File: src/rtl/svm_pkg.sv
// Shared SVM accelerator constants: image/SV geometry, producer FSM encoding,
// and the 8.8 sign-magnitude kernel field layout.
package svm_pkg;

  localparam int unsigned XLEN_PIXEL    = 8;
  localparam int unsigned NUM_OF_PIXELS = 784;
  localparam int unsigned NUM_OF_SV     = 10;

  // 8.8 sign-magnitude kernel word
  localparam int unsigned KERN_W        = 2 * XLEN_PIXEL;
  localparam int unsigned KERN_SIGN_BIT = KERN_W - 1;
  localparam int unsigned KERN_MAG_W    = KERN_W - 1;
  localparam int unsigned KERN_FRAC_W   = XLEN_PIXEL;

  typedef enum logic [2:0] {
    StIdle,
    StAccum,
    StDrain,
    StPack,
    StIssue,
    StDone
  } state_e;

endpackage

File: src/rtl/kernel_vector_gen_if.sv
// Pixel stream, SV memory read port and kernel vector bus of kernel_vector_gen.
// master = kernel_vector_gen side, slave = surrounding pixel source / SV memory / consumer.
interface kernel_vector_gen_if #(
  parameter int unsigned XLEN_PIXEL    = svm_pkg::XLEN_PIXEL,
  parameter int unsigned NUM_OF_PIXELS = svm_pkg::NUM_OF_PIXELS,
  parameter int unsigned NUM_OF_SV     = svm_pkg::NUM_OF_SV,
  parameter int unsigned ADDR_W        = $clog2(NUM_OF_PIXELS),
  parameter int unsigned IDX_W         = (NUM_OF_SV > 1) ? $clog2(NUM_OF_SV) : 1
);

  logic                                pix_valid;
  logic                                pix_ready;
  logic [XLEN_PIXEL-1:0]               pix_data;
  logic                                sv_rd_en;
  logic [ADDR_W-1:0]                   sv_rd_addr;
  logic [XLEN_PIXEL*NUM_OF_SV-1:0]     sv_rd_data;
  logic [2*XLEN_PIXEL*NUM_OF_SV-1:0]   kernel_out;
  logic                                decision_funct_en;
  logic [IDX_W-1:0]                    sv_idx;

  modport master (
    input  pix_valid, pix_data, sv_rd_data,
    output pix_ready, sv_rd_en, sv_rd_addr, kernel_out, decision_funct_en, sv_idx
  );

  modport slave (
    output pix_valid, pix_data, sv_rd_data,
    input  pix_ready, sv_rd_en, sv_rd_addr, kernel_out, decision_funct_en, sv_idx
  );

endinterface

File: src/rtl/kernel_vector_gen_mac_lane.sv
// One support-vector lane: unsigned pixel x SV-pixel MAC into a Q10.16 accumulator,
// then a saturating truncation to 8.8 sign-magnitude held in a register.
module mac_lane #(
  parameter int unsigned XLEN  = svm_pkg::XLEN_PIXEL,
  parameter int unsigned ACC_W = 26
) (
  input  logic              clk,
  input  logic              rst_n,
  input  logic              clr,
  input  logic              en,
  input  logic [XLEN-1:0]   pix,
  input  logic [XLEN-1:0]   sv,
  input  logic              pack,
  output logic [2*XLEN-1:0] kernel
);

  localparam int unsigned ProdW  = 2 * XLEN;
  localparam int unsigned MagW   = 2 * XLEN - 1;
  localparam int unsigned MagLsb = XLEN;
  localparam int unsigned SatLsb = MagLsb + MagW;

  logic [ACC_W-1:0]  acc_q, acc_d;
  logic [ProdW-1:0]  prod;
  logic [2*XLEN-1:0] kernel_q, kernel_d;
  logic [MagW-1:0]   mag;

  always_comb begin
    prod  = ProdW'(pix) * ProdW'(sv);
    acc_d = acc_q;
    if (clr) begin
      acc_d = '0;
    end else if (en) begin
      acc_d = acc_q + ACC_W'(prod);
    end
  end

  // Any integer bit above the 7-bit 8.8 range forces full-scale magnitude.
  always_comb begin
    mag      = (|acc_q[ACC_W-1:SatLsb]) ? {MagW{1'b1}} : acc_q[SatLsb-1:MagLsb];
    kernel_d = pack ? {1'b0, mag} : kernel_q;
  end

  always_ff @(posedge clk or negedge rst_n) begin
    if (!rst_n) begin
      acc_q    <= '0;
      kernel_q <= '0;
    end else begin
      acc_q    <= acc_d;
      kernel_q <= kernel_d;
    end
  end

  assign kernel = kernel_q;

endmodule

File: src/rtl/kernel_vector_gen.sv
// Streams one image, accumulates linear kernels against NUM_OF_SV support vectors in
// parallel, then presents the packed vector for NUM_OF_SV decision-function cycles.
module kernel_vector_gen #(
  parameter int unsigned XLEN_PIXEL    = svm_pkg::XLEN_PIXEL,
  parameter int unsigned NUM_OF_PIXELS = svm_pkg::NUM_OF_PIXELS,
  parameter int unsigned NUM_OF_SV     = svm_pkg::NUM_OF_SV
) (
  input  logic                 clk,
  input  logic                 rst_n,
  input  logic                 start,
  output logic                 busy,
  output logic                 done,
  kernel_vector_gen_if.master  bus
);

  import svm_pkg::*;

  localparam int unsigned ADDR_W = $clog2(NUM_OF_PIXELS);
  localparam int unsigned ACC_W  = 2 * XLEN_PIXEL + ADDR_W;
  localparam int unsigned IDX_W  = (NUM_OF_SV > 1) ? $clog2(NUM_OF_SV) : 1;

  state_e                 state_q, state_d;
  logic [ADDR_W-1:0]      cnt_q, cnt_d;
  logic [IDX_W-1:0]       idx_q, idx_d;
  logic [XLEN_PIXEL-1:0]  pix_q;
  logic                   mac_en_q;
  logic                   pix_ready;
  logic                   hs;
  logic                   last_pix;
  logic                   last_idx;
  logic                   mac_clr;
  logic                   mac_pack;
  logic [2*XLEN_PIXEL*NUM_OF_SV-1:0] kernel;

  assign pix_ready = (state_q == StAccum);
  assign hs        = bus.pix_valid & pix_ready;
  assign last_pix  = (cnt_q == ADDR_W'(NUM_OF_PIXELS - 1));
  assign last_idx  = (idx_q == IDX_W'(NUM_OF_SV - 1));
  assign mac_clr   = (state_q == StIdle) & start;
  assign mac_pack  = (state_q == StPack);

  always_ff @(posedge clk or negedge rst_n) begin
    if (!rst_n) begin
      state_q <= StIdle;
    end else begin
      state_q <= state_d;
    end
  end

  always_comb begin
    state_d = state_q;
    unique case (state_q)
      StIdle:  if (start) state_d = StAccum;
      StAccum: if (hs && last_pix) state_d = StDrain;
      StDrain: state_d = StPack;
      StPack:  state_d = StIssue;
      StIssue: if (last_idx) state_d = StDone;
      StDone:  state_d = StIdle;
      default: state_d = StIdle;
    endcase
  end

  always_comb begin
    cnt_d = cnt_q;
    if (mac_clr) begin
      cnt_d = '0;
    end else if (hs) begin
      cnt_d = cnt_q + 1'b1;
    end
    idx_d = (state_q == StIssue) ? idx_q + 1'b1 : '0;
  end

  // The multiply for a pixel happens the cycle after its handshake, once SV data returns.
  always_ff @(posedge clk or negedge rst_n) begin
    if (!rst_n) begin
      cnt_q    <= '0;
      idx_q    <= '0;
      pix_q    <= '0;
      mac_en_q <= 1'b0;
    end else begin
      cnt_q    <= cnt_d;
      idx_q    <= idx_d;
      mac_en_q <= hs;
      if (hs) begin
        pix_q <= bus.pix_data;
      end
    end
  end

  always_comb begin
    bus.pix_ready         = pix_ready;
    bus.sv_rd_en          = hs;
    bus.sv_rd_addr        = cnt_q;
    bus.decision_funct_en = (state_q == StIssue);
    bus.sv_idx            = (state_q == StIssue) ? idx_q : '0;
    bus.kernel_out        = kernel;
    busy                  = (state_q != StIdle);
    done                  = (state_q == StDone);
  end

  for (genvar k = 0; k < NUM_OF_SV; k++) begin : g_lane
    mac_lane #(
      .XLEN  (XLEN_PIXEL),
      .ACC_W (ACC_W)
    ) u_lane (
      .clk    (clk),
      .rst_n  (rst_n),
      .clr    (mac_clr),
      .en     (mac_en_q),
      .pix    (pix_q),
      .sv     (bus.sv_rd_data[k*XLEN_PIXEL +: XLEN_PIXEL]),
      .pack   (mac_pack),
      .kernel (kernel[2*k*XLEN_PIXEL +: 2*XLEN_PIXEL])
    );
  end

endmodule

File: src/flat_wrapper.sv
// flat-port wrapper written by rule: the top's interface ports become plain ports
module kernel_vector_gen_flat import svm_pkg::*;
#(
  parameter int unsigned XLEN_PIXEL    = svm_pkg::XLEN_PIXEL,
  parameter int unsigned NUM_OF_PIXELS = svm_pkg::NUM_OF_PIXELS,
  parameter int unsigned NUM_OF_SV     = svm_pkg::NUM_OF_SV
)
  (clk, rst_n, start, busy, done, bus_pix_valid, bus_pix_data, bus_sv_rd_data, bus_pix_ready, bus_sv_rd_en, bus_sv_rd_addr, bus_kernel_out, bus_decision_funct_en, bus_sv_idx);
  kernel_vector_gen_if #(.XLEN_PIXEL(XLEN_PIXEL), .NUM_OF_PIXELS(NUM_OF_PIXELS), .NUM_OF_SV(NUM_OF_SV)) bus_i ();
  input  logic clk;
  input  logic rst_n;
  input  logic start;
  output logic busy;
  output logic done;
  input wire logic [$bits(bus_i.pix_valid)-1:0] bus_pix_valid;
  input wire logic [$bits(bus_i.pix_data)-1:0] bus_pix_data;
  input wire logic [$bits(bus_i.sv_rd_data)-1:0] bus_sv_rd_data;
  output wire logic [$bits(bus_i.pix_ready)-1:0] bus_pix_ready;
  output wire logic [$bits(bus_i.sv_rd_en)-1:0] bus_sv_rd_en;
  output wire logic [$bits(bus_i.sv_rd_addr)-1:0] bus_sv_rd_addr;
  output wire logic [$bits(bus_i.kernel_out)-1:0] bus_kernel_out;
  output wire logic [$bits(bus_i.decision_funct_en)-1:0] bus_decision_funct_en;
  output wire logic [$bits(bus_i.sv_idx)-1:0] bus_sv_idx;
  assign bus_i.pix_valid = bus_pix_valid;
  assign bus_i.pix_data = bus_pix_data;
  assign bus_i.sv_rd_data = bus_sv_rd_data;
  assign bus_pix_ready = bus_i.pix_ready;
  assign bus_sv_rd_en = bus_i.sv_rd_en;
  assign bus_sv_rd_addr = bus_i.sv_rd_addr;
  assign bus_kernel_out = bus_i.kernel_out;
  assign bus_decision_funct_en = bus_i.decision_funct_en;
  assign bus_sv_idx = bus_i.sv_idx;
  kernel_vector_gen #(.XLEN_PIXEL(XLEN_PIXEL), .NUM_OF_PIXELS(NUM_OF_PIXELS), .NUM_OF_SV(NUM_OF_SV)) u_core (.clk(clk), .rst_n(rst_n), .start(start), .busy(busy), .done(done), .bus(bus_i));
endmodule
File: config.mk
export PLATFORM = asap7
export DESIGN_NAME = kernel_vector_gen_flat
export DESIGN_NICKNAME = d
export VERILOG_FILES = /design/src/rtl/svm_pkg.sv /design/src/rtl/kernel_vector_gen_if.sv /design/src/rtl/kernel_vector_gen_mac_lane.sv /design/src/rtl/kernel_vector_gen.sv /design/src/flat_wrapper.sv
export SDC_FILE = /design/constraint.sdc
export NUM_CORES = 2
export LEC_CHECK = 0
export BUFFER_PORTS_ARGS = -buffer_cell BUFx2_ASAP7_75t_R
export CAP_MARGIN = 20
export CORE_MARGIN = 2
export CORE_UTILIZATION = 45
export CORNER = TC
export DETAILED_ROUTE_END_ITERATION = 8
export PLACE_DENSITY = 0.61
export SLEW_MARGIN = 20
export SYNTH_ARGS = -nofsm -noshare
export SYNTH_HDL_FRONTEND = slang
export SYNTH_SLANG_ARGS = --single-unit
File: constraint.sdc
# times in ps, capacitances in fF
create_clock -name clk -period 3080 [get_ports clk]
set_clock_uncertainty 10 [all_clocks]
set_input_delay 308 -clock clk [delete_from_list [all_inputs] [get_ports clk]]
set_output_delay 308 -clock clk [all_outputs]
set_load 5 [all_outputs]
File: asap7_excerpts/config.mk
# From asap7/config.mk (excerpt)
# A value set with ?= is a default, which the design's own settings replace.
export DONT_USE_CELLS          = *x1p*_ASAP7* *xp*_ASAP7*
export DONT_USE_CELLS          += SDF* ICG*
export IO_PLACER_H             ?= M4
export IO_PLACER_V             ?= M5
export PLACE_DENSITY ?= 0.60
export MIN_ROUTING_LAYER       ?= M2
export MIN_CLK_ROUTING_LAYER   ?= M4
export MAX_ROUTING_LAYER       ?= M7
File: asap7_excerpts/tech.lef
# From asap7/lef/asap7_tech_1x_201209.lef (excerpt)
LAYER M1
  TYPE ROUTING ;
  DIRECTION VERTICAL ;
  PITCH 0.036 ;
  WIDTH 0.018 ;
END M1
LAYER M2
  TYPE ROUTING ;
  DIRECTION HORIZONTAL ;
  WIDTH 0.018 ;
  PITCH 0.045 0.036 ;
END M2
LAYER M3
  TYPE ROUTING ;
  DIRECTION VERTICAL ;
  PITCH 0.036 ;
  WIDTH 0.018 ;
END M3
LAYER M4
  TYPE ROUTING ;
  DIRECTION HORIZONTAL ;
  PITCH 0.048 ;
  WIDTH 0.024 ;
END M4
LAYER M5
  TYPE ROUTING ;
  DIRECTION VERTICAL ;
  PITCH 0.048 ;
  WIDTH 0.024 ;
END M5
LAYER M6
  TYPE ROUTING ;
  DIRECTION HORIZONTAL ;
  PITCH 0.064 ;
  WIDTH 0.032 ;
END M6
LAYER M7
  TYPE ROUTING ;
  DIRECTION VERTICAL ;
  PITCH 0.064 ;
  WIDTH 0.032 ;
  TYPE ROUTING ;
  DIRECTION VERTICAL ;
END M7
# From asap7/lef/asap7sc7p5t_28_R_1x_220121a.lef (excerpt)
SITE asap7sc7p5t
  CLASS CORE ;
  SIZE 0.054 BY 0.270 ;
END asap7sc7p5t
File: asap7_excerpts/setRC.tcl
# From asap7/setRC.tcl (excerpt)
# Resistance in kohm and capacitance in fF, per um of wire. Final timing uses extracted values instead.
set_layer_rc -layer M2 -resistance 4.62311E-02 -capacitance 1.84542E-01
set_layer_rc -layer M3 -resistance 3.63251E-02 -capacitance 1.53955E-01
set_layer_rc -layer M4 -resistance 2.03083E-02 -capacitance 1.89434E-01
set_layer_rc -layer M5 -resistance 1.93005E-02 -capacitance 1.71593E-01
set_layer_rc -layer M6 -resistance 1.18619E-02 -capacitance 1.76146E-01
set_layer_rc -layer M7 -resistance 1.25311E-02 -capacitance 1.47030E-01
set_wire_rc -signal -resistance 3.23151E-02 -capacitance 1.73323E-01
set_wire_rc -clock -resistance 5.13971E-02 -capacitance 1.44549E-01
File: asap7_excerpts/cells.lib
/* An excerpt, not the whole library; the values are those that the flow read. It holds, for a
   selection of cell families, the type with the most total area after synthesis. It also covers
   part of the worst setup path after layout. Delay tables are given for some arcs of that path, cut
   to the rows and columns near its slews and loads. Of an arc's conditions, only those that set its
   delay on the path are kept. Further tables are examples, with their first few index points only.
   Units and nominal conditions, the same in each file, are given once. Other cells, attributes and
   tables are omitted. */
/* asap7/lib/NLDM/asap7sc7p5t_AO_RVT_TT_nldm_211120.lib.gz */
library (asap7sc7p5t_AO_RVT_TT_nldm_211120) {
  delay_model : table_lookup;
  capacitive_load_unit (1,ff);
  leakage_power_unit : "1pW";
  time_unit : "1ps";
  voltage_unit : "1V";
  nom_temperature : 25;
  nom_voltage : 0.7;
  operating_conditions (PVT_0P7V_25C) {
    process : 1;
    temperature : 25;
    voltage : 0.7;
  }
  lu_table_template (delay_template_7x7_x1) {
    variable_1 : input_net_transition;
    variable_2 : total_output_net_capacitance;
  }
  cell (AO21x1_ASAP7_75t_R) {
    area : 0.08748;
    pin (Y) {
      direction : output;
      function : "(A1 * A2) + (B)";
      max_capacitance : 46.08;
      timing () {
        related_pin : "A1";
        timing_sense : positive_unate;
        timing_type : combinational;
        cell_fall (delay_template_7x7_x1) {
          index_1 ("10, 20");
          index_2 ("0.72, 1.44, 2.88");
          values ( \
            "21.1685, 24.2102, 29.479", \
            "24.4273, 27.4572, 32.7291" \
          );
        }
      }
    }
    pin (A1) {
      direction : input;
      capacitance : 0.556025;
      rise_capacitance : 0.556025;
      fall_capacitance : 0.547479;
    }
    pin (A2) {
      direction : input;
      capacitance : 0.57002;
      rise_capacitance : 0.57002;
      fall_capacitance : 0.56961;
    }
    pin (B) {
      direction : input;
      capacitance : 0.570737;
      rise_capacitance : 0.56451;
      fall_capacitance : 0.570737;
    }
  }
}
/* asap7/lib/NLDM/asap7sc7p5t_INVBUF_RVT_TT_nldm_220122.lib.gz */
library (asap7sc7p5t_INVBUF_RVT_TT_nldm_211120) {
  lu_table_template (delay_template_7x7_x1) {
    variable_1 : input_net_transition;
    variable_2 : total_output_net_capacitance;
  }
  cell (BUFx3_ASAP7_75t_R) {
    area : 0.08748;
    pin (Y) {
      direction : output;
      function : "A";
      max_capacitance : 92.16;
      timing () {
        related_pin : "A";
        timing_sense : positive_unate;
        timing_type : combinational;
        cell_rise (delay_template_7x7_x1) {
          index_1 ("80, 160");
          index_2 ("23.04, 46.08, 92.16");
          values ( \
            "62.842, 93.3083, 154.336", \
            "72.6131, 103.187, 164.469" \
          );
        }
      }
    }
    pin (A) {
      direction : input;
      capacitance : 0.62959;
      rise_capacitance : 0.62959;
      fall_capacitance : 0.629566;
    }
  }
}
/* asap7/lib/NLDM/asap7sc7p5t_OA_RVT_TT_nldm_211120.lib.gz */
library (asap7sc7p5t_OA_RVT_TT_nldm_211120) {
  lu_table_template (delay_template_7x7_x1) {
    variable_1 : input_net_transition;
    variable_2 : total_output_net_capacitance;
  }
  cell (OA221x2_ASAP7_75t_R) {
    area : 0.23328;
    pin (Y) {
      direction : output;
      function : "(A1 * B1 * C) + (A1 * B2 * C) + (A2 * B1 * C) + (A2 * B2 * C)";
      max_capacitance : 92.16;
      timing () {
        related_pin : "B2";
        timing_sense : positive_unate;
        timing_type : combinational;
        when : "(A1 * !A2 * !B1 * C)";
        cell_fall (delay_template_7x7_x1) {
          index_1 ("5, 10, 20");
          index_2 ("1.44, 2.88");
          values ( \
            "32.0267, 35.9679", \
            "33.2844, 37.223", \
            "36.1546, 40.0827" \
          );
        }
      }
    }
    pin (A1) {
      direction : input;
      capacitance : 0.866054;
      rise_capacitance : 0.866054;
      fall_capacitance : 0.85751;
    }
    pin (A2) {
      direction : input;
      capacitance : 0.928107;
      rise_capacitance : 0.928107;
      fall_capacitance : 0.912086;
    }
    pin (B1) {
      direction : input;
      capacitance : 0.847594;
      rise_capacitance : 0.847594;
      fall_capacitance : 0.840203;
    }
    pin (B2) {
      direction : input;
      capacitance : 0.912555;
      rise_capacitance : 0.912555;
      fall_capacitance : 0.898038;
    }
    pin (C) {
      direction : input;
      capacitance : 0.898124;
      rise_capacitance : 0.897594;
      fall_capacitance : 0.898124;
    }
  }
}
/* asap7/lib/NLDM/asap7sc7p5t_SEQ_RVT_TT_nldm_220123.lib */
library (asap7sc7p5t_SEQ_RVT_TT_nldm_220123) {
  lu_table_template (delay_template_7x7) {
    variable_1 : input_net_transition;
    variable_2 : total_output_net_capacitance;
  }
  power_lut_template (passive_power_template_7x1) {
    variable_1 : input_transition_time;
  }
  cell (DFFASRHQNx1_ASAP7_75t_R) {
    area : 0.37908;
    leakage_power () {
      value : 288.555;
    }
    pin (QN) {
      direction : output;
      function : "IQN";
      max_capacitance : 46.08;
      timing () {
        related_pin : "CLK";
        timing_sense : non_unate;
        timing_type : rising_edge;
        cell_fall (delay_template_7x7) {
          index_1 ("10, 20, 40");
          index_2 ("2.88, 5.76, 11.52, 23.04");
          values ( \
            "68.9454, 82.3745, 103.994, 142.767", \
            "72.3062, 85.7377, 107.359, 146.133", \
            "77.9739, 91.4094, 113.046, 151.79" \
          );
        }
      }
    }
    pin (CLK) {
      direction : input;
      capacitance : 0.462899;
      rise_capacitance : 0.462899;
      fall_capacitance : 0.461096;
      internal_power () {
        when : "(!D * !RESETN * !SETN * !QN)";
        rise_power (passive_power_template_7x1) {
          index_1 ("5, 10, 20");
          values ( \
            "0.267014, 0.264108, 0.259228" \
          );
        }
      }
    }
    pin (D) {
      direction : input;
      capacitance : 0.561679;
      rise_capacitance : 0.561679;
      fall_capacitance : 0.558755;
    }
    pin (RESETN) {
      direction : input;
      capacitance : 0.73979;
      rise_capacitance : 0.73979;
      fall_capacitance : 0.737324;
    }
    pin (SETN) {
      direction : input;
      capacitance : 1.07945;
      rise_capacitance : 1.07724;
      fall_capacitance : 1.07945;
    }
    ff (IQN,IQNN) {
      clear : "!SETN";
      clocked_on : "CLK";
      next_state : "!D";
      preset : "!RESETN";
    }
  }
}
/* asap7/lib/NLDM/asap7sc7p5t_SIMPLE_RVT_TT_nldm_211120.lib.gz */
library (asap7sc7p5t_SIMPLE_RVT_TT_nldm_211120) {
  lu_table_template (delay_template_7x7_x1) {
    variable_1 : input_net_transition;
    variable_2 : total_output_net_capacitance;
  }
  cell (AND2x2_ASAP7_75t_R) {
    area : 0.08748;
    leakage_power () {
      value : 149.786;
    }
    pin (Y) {
      direction : output;
      function : "(A * B)";
      max_capacitance : 92.16;
      timing () {
        related_pin : "A";
        timing_sense : positive_unate;
        timing_type : combinational;
        cell_rise (delay_template_7x7_x1) {
          index_1 ("160, 320");
          index_2 ("1.44, 2.88, 5.76");
          values ( \
            "39.8193, 43.8073, 50.371", \
            "48.5292, 52.9211, 59.8554" \
          );
        }
      }
    }
    pin (A) {
      direction : input;
      capacitance : 0.483326;
      rise_capacitance : 0.483326;
      fall_capacitance : 0.470103;
    }
    pin (B) {
      direction : input;
      capacitance : 0.526322;
      rise_capacitance : 0.526025;
      fall_capacitance : 0.526322;
    }
  }
  cell (FAx1_ASAP7_75t_R) {
    area : 0.20412;
    leakage_power () {
      value : 212.189;
    }
    pin (CON) {
      direction : output;
      function : "(!A * !B) + (!A * !CI) + (!B * !CI)";
      max_capacitance : 46.08;
    }
    pin (SN) {
      direction : output;
      function : "(A * B * !CI) + (A * !B * CI) + (!A * B * CI) + (!A * !B * !CI)";
      max_capacitance : 46.08;
    }
    pin (A) {
      direction : input;
      capacitance : 1.82696;
      rise_capacitance : 1.82329;
      fall_capacitance : 1.82696;
    }
    pin (B) {
      direction : input;
      capacitance : 1.99671;
      rise_capacitance : 1.99586;
      fall_capacitance : 1.99671;
    }
    pin (CI) {
      direction : input;
      capacitance : 1.49446;
      rise_capacitance : 1.4923;
      fall_capacitance : 1.49446;
    }
  }
  cell (MAJx2_ASAP7_75t_R) {
    area : 0.13122;
    pin (Y) {
      direction : output;
      function : "(A * B) + (A * C) + (B * C)";
      max_capacitance : 92.16;
      timing () {
        related_pin : "C";
        timing_sense : positive_unate;
        timing_type : combinational;
        when : "(!A * B)";
        cell_fall (delay_template_7x7_x1) {
          index_1 ("10, 20, 40, 80, 160, 320");
          index_2 ("1.44, 2.88, 5.76");
          values ( \
            "28.7274, 32.2831, 38.1369", \
            "31.6061, 35.1627, 41.0159", \
            "36.8218, 40.3671, 46.2383", \
            "44.6411, 48.3506, 54.463", \
            "55.4399, 59.5234, 65.8787", \
            "70.453, 75.0153, 81.9651" \
          );
        }
      }
    }
    pin (A) {
      direction : input;
      capacitance : 0.597618;
      rise_capacitance : 0.597254;
      fall_capacitance : 0.597618;
    }
    pin (B) {
      direction : input;
      capacitance : 1.12771;
      rise_capacitance : 1.11877;
      fall_capacitance : 1.12771;
    }
    pin (C) {
      direction : input;
      capacitance : 0.95901;
      rise_capacitance : 0.95901;
      fall_capacitance : 0.958178;
    }
  }
  cell (OR2x2_ASAP7_75t_R) {
    area : 0.08748;
    pin (Y) {
      direction : output;
      function : "(A) + (B)";
      max_capacitance : 92.16;
      timing () {
        related_pin : "B";
        timing_sense : positive_unate;
        timing_type : combinational;
        cell_fall (delay_template_7x7_x1) {
          index_1 ("10, 20");
          index_2 ("1.44, 2.88");
          values ( \
            "24.0987, 27.5225", \
            "27.3217, 30.7461" \
          );
        }
      }
    }
    pin (A) {
      direction : input;
      capacitance : 0.506717;
      rise_capacitance : 0.495458;
      fall_capacitance : 0.506717;
    }
    pin (B) {
      direction : input;
      capacitance : 0.520764;
      rise_capacitance : 0.520764;
      fall_capacitance : 0.519559;
    }
  }
  cell (XNOR2x2_ASAP7_75t_R) {
    area : 0.16038;
    leakage_power () {
      value : 236.537;
    }
    pin (Y) {
      direction : output;
      function : "(A * B) + (!A * !B)";
      max_capacitance : 92.16;
    }
    pin (A) {
      direction : input;
      capacitance : 0.972655;
      rise_capacitance : 0.968393;
      fall_capacitance : 0.972655;
    }
    pin (B) {
      direction : input;
      capacitance : 0.940348;
      rise_capacitance : 0.940348;
      fall_capacitance : 0.83577;
    }
  }
}
* The excerpt's cells in the synthesized netlist *
cells by type
  cell              count  total area (um^2)
  DFFASRHQNx1       436    165.279
  FAx1              467    95.324
  XNOR2x2           305    48.916
  AND2x2            509    44.527
  MAJx2             159    20.864
  AO21x1            124    10.848
  OR2x2             104    9.098
  OA221x2           6      1.400
  BUFx3             2      0.175
  other types (39)  2937   258.095
  total             5049   654.525

* Slew, load and delay along the final worst setup path *
Extracted parasitics: loads include the wires, and delays are computed at the effective capacitance, not at the whole load.

start of the path
  kind = reg-to-reg
  launch clock arrival = 105.9 ps

arc by arc
  cell         pins       edge in and out  wire delay to the input (ps)  slew at the input (ps)  load capacitance (fF)  cell delay (ps)  output arrival (ps)
  DFFASRHQNx1  CLK to QN  rise to fall     0.0                           17.4                    8.79                   95.0             200.9
  INVx3        A to Y     fall to rise     1.4                           81.0                    39.33                  76.4             278.6
  BUFx3        A to Y     rise to rise     12.7                          142.8                   39.49                  75.7             367.0
  AND2x2       A to Y     rise to rise     29.9                          161.3                   2.04                   41.5             438.5
  FAx1         B to SN    rise to fall     0.1                           17.6                    0.74                   40.7             479.3
  INVx1        A to Y     fall to rise     0.0                           27.0                    1.97                   19.5             498.8
  FAx1         A to SN    rise to fall     0.1                           24.1                    0.77                   44.0             542.9
  INVx1        A to Y     fall to rise     0.0                           30.9                    2.06                   21.1             564.1
  FAx1         B to SN    rise to fall     0.1                           25.8                    0.74                   43.3             607.5
  INVx1        A to Y     fall to rise     0.0                           27.2                    2.07                   20.0             627.5
  FAx1         B to SN    rise to fall     0.1                           25.0                    5.67                   133.0            760.7
  MAJx2        C to Y     fall to fall     0.5                           166.8                   1.86                   57.2             818.4
  OA221x2      B2 to Y    fall to fall     0.3                           16.7                    0.64                   33.0             851.7
  OA21x2       A1 to Y    fall to fall     0.0                           14.5                    2.31                   28.2             880.0
  MAJx2        C to Y     fall to fall     0.3                           14.6                    1.15                   29.3             909.6
  MAJx2        C to Y     fall to fall     0.1                           14.6                    2.54                   32.6             942.4
  OR4x1        A to Y     fall to fall     0.3                           18.8                    1.23                   37.4             980.1
  AO21x1       A1 to Y    fall to fall     0.1                           17.7                    0.65                   23.4             1003.5
  OR2x2        B to Y     fall to fall     0.1                           10.2                    1.69                   24.7             1028.3
  OR3x2        C to Y     fall to fall     0.1                           12.9                    5.00                   45.2             1073.7
  OR5x1        E to Y     fall to fall     0.8                           31.0                    4.36                   67.9             1142.4
  OAI21x1      A2 to Y    fall to rise     0.4                           44.0                    0.71                   18.2             1161.0
  AND3x2       C to Y     rise to rise     0.1                           24.1                    0.62                   29.5             1190.6

at the end point
  arrival = 1190.6 ps
  required time = 3151.4 ps
  path slack = 1960.8 ps

==> results.py <==
metrics = {
    "clock_network": {
        "worstSkewPairLatency_ps": 109,
        "cts_resized": 0,
        "cts_sinks": 436,
        "ctsHoldBuffers": 0,
        "cts_tree": "done",
        "h-tree-depth": 1,
        "clockBufferDepth": 3,
        "cts_buffers": 28,
        "postCtsSetupBuffers": 0,
        "path_clk_slew_ps": 19,
        "root_buffer": "BUFx8",
    },
    "grt": {
        "use_m3_pct": 19.9,
        "grt_most_used_layer": "M2",
        "grt_max_degree": 167,
        "use_m2_pct": 23.4,
        "grt_pass1_wl_mm": 22.6,
        "grt_util_all_layers_pct": 9.75,
        "grt_pass1_vias": 41000,
        "m4_usage_pct": 2.13,
        "grt_remaining_overflow": 0,
    },
    "place": {
        "place_hpwl_mm": 10.6,
        "dp_slack_ps": 1903,
        "port_buffers": 260,
        "place.gp.congestion": 0.574,
        "dp_cells": 5840,
    },
    "yosys": {
        "netlist-cell-type-count": 48,
        "async_flop_share_pct": 100,
        "yosysTopAreaCellShare_pct": 25.3,
        "yosysTopAreaCell": "DFFASRHQNx1",
        "syn_avg_cell_area_um2": 0.130,
        "synthesis.area_um2": 655,
        "netlist_instances": 5049,
        "ys_top_cells_by_count": "INVx1, AND2x2, FAx1",
        "ys_warn_count": 1,
        "yosys-top-cells-area": "DFFASRHQNx1, FAx1, XNOR2x2",
        "synth_most_common_cell": "INVx1",
        "synth-main-ff-cell": "DFFASRHQNx1",
        "synth_seq_area_share_pct": 25.3,
        "synth-seq-cells": 436,
    },
    "sta": {
        "timing.fmax_ghz": 0.893,
        "maxSlewHeadroom_pct": 26.4,
        "rsz0062_at_grt": "no",
        "setup_viol": 0,
        "finalCriticalPeriod_ps": 1119,
        "period_share_pct": 36.3,
        "fin_ws_ps": 1961,
        "hold_viol_final": 0,
        "worstMarginPinSlew_ps": 236,
        "fin_setup_tns_ps": 0,
        "drv_slew": 0,
    },
    "critical_path": {
        "crit_start": "u_core.pix_q[2]",
        "r2r_cells": 22,
        "crit_fanout": 43,
        "rrSetupSlack_ps": 1961,
        "timing.rr.start": "u_core.pix_q[2]",
        "r2r_end": "u_core.g_lane[6].u_lane.acc_q[25]",
        "crit_arrival_ps": 1191,
        "cp.required_ps": 3151,
        "endpoint": "u_core.g_lane[6].u_lane.acc_q[25]",
        "crit_type": "flop to flop",
        "startpoint_type": "flop",
        "endpoint_kind": "flop",
    },
    "cells_and_area": {
        "final_core_util_pct": 48.5,
        "stdcell_count": 5892,
        "nNetsFinal": 6080,
        "diodes": 0,
        "n_fill_cell": 7711,
        "syn_to_final_growth_pct": 6.73,
        "drive_gt1_share_pct": 34.7,
    },
    "min_path": {
        "hp-class": "flop to flop",
        "min_from": "u_core.g_lane[3].u_lane.kernel[14]",
    },
    "detailed_routing": {
        "vias": 44100,
        "wl_per_cell_um": 2.46,
        "routed_via_density": 7.48,
        "drtAntennaViolNets": 0,
        "dr.first_iter.drc_count": 1006,
        "dr.pass1.iters": 4,
        "drc": 0,
        "routed_wl_mm": 14.5,
    },
    "die": {
        "initial_core_util_pct": 45.5,
        "ioPinCount": 271,
        "core_mm2": 0.00144,
        "die_x_um": 42.1,
        "die_h_um": 42.1,
        "num_rows": 140,
        "die_area_mm2": 0.00178,
    },
    "run_status": {
        "outcome": "finished, final reports clean",
    },
    "run": {
        "maxCapViolations": 0,
    },
}
==> cell families after synthesis <==
kind of cell / Yosys count / share of synthesized area [%]
adders and majority gates: 626 / 17.8
buffers and inverters: 1205 / 9.45
AOI/OAI and AO/OA: 803 / 15.1
and+or+nand+nor: 1494 / 20.6
xor gates and xnor gates: 483 / 11.8
DFF: 436 / 25.3
other: 2 / 0.0134
==> worst min path at each step <==
stage,to,cells past startpoint
2_1_floorplan,u_core.g_lane[0].u_lane.kernel[14],1
3_5_place_dp,u_core.g_lane[0].u_lane.kernel[13],1
6_report,u_core.g_lane[3].u_lane.kernel[14],1
5_1_grt,u_core.g_lane[0].u_lane.kernel[0],1
4_1_cts,u_core.g_lane[2].u_lane.kernel[11],1
3_3_place_gp,u_core.g_lane[7].u_lane.kernel[5],1
==> through the flow <==
step	hold slack, ps	cell area [µm²]
2_1_floorplan	45.2	674
3_3_place_gp	46.8	685
3_5_place_dp	46.9	685
6_report	45.8	699
4_1_cts	45.9	698
5_1_grt	47.4	699
==> critical path, stage by stage, from the launching register on <==
cell and delay, ps:
DFFASRHQNx1 95, INVx3 76, BUFx3 76, AND2x2 42
FAx1 41, INVx1 19, FAx1 44, INVx1 21
FAx1 43, INVx1 20, FAx1 133, MAJx2 57
OA221x2 33, OA21x2 28, MAJx2 29, MAJx2 33
OR4x1 37, AO21x1 23, OR2x2 25, OR3x2 45
OR5x1 68, OAI21x1 18, AND3x2 29
==> cell usage in the layout, fill, tap and decap left out, types with 29 or more instances in the layout <==
cell type	instances
AND2x2	509
AND3x1	155
AO21x1	122
AO22x1	32
AOI21x1	36
AOI22x1	155
BUFx2	264
BUFx3	33
DFFASRHQNx1	436
FAx1	467
INVx1	889
MAJx2	159
NAND2x1	389
NOR2x1	117
NOR3x1	29
OA211x2	154
OA21x2	111
OAI21x1	71
OAI22x1	42
OR2x2	104
OR3x1	107
OR4x1	34
TIEHIx1	436
XNOR2x2	305
XOR2x2	176
==> layer usage <==
metal  part of all wire [%]  wire length (µm)  up-vias
M4                      8.9              1290      275
M1                        -                 -    15500
M6                        0                 0        0
M2                       38              5510    26100
M7                        0                 0        -
M3                       49              7180     2184
M5                      3.7               540        2
==> flip-flops by register name, summed over array words and instances (netlist names) <==
register	count
u_core.bus.sv_rd_addr	10
u_core.idx_q	4
u_core.state_q	3
u_core.g_lane.u_lane.acc_q	260
u_core.g_lane.u_lane.kernel	150
u_core.mac_en_q	1
u_core.pix_q	8
==> area by class of cell <==
cell class	instances	area, µm²	area share [%]
Inverter	899	39.6	5.67
Clock buffer	38	9.81	1.40
Timing Repair Buffer	304	24.2	3.47
Tie cell	446	19.5	2.79
Sequential cell	436	165	23.7
Tap cell	351	10.2	1.47
Clock inverter	12	2.52	0.361
Multi-Input combinational cell	3406	427	61.2
Power is left out: the tool's default activity adds up to more than one toggle a clock period on the data nets, which glitch-free logic cannot reach.
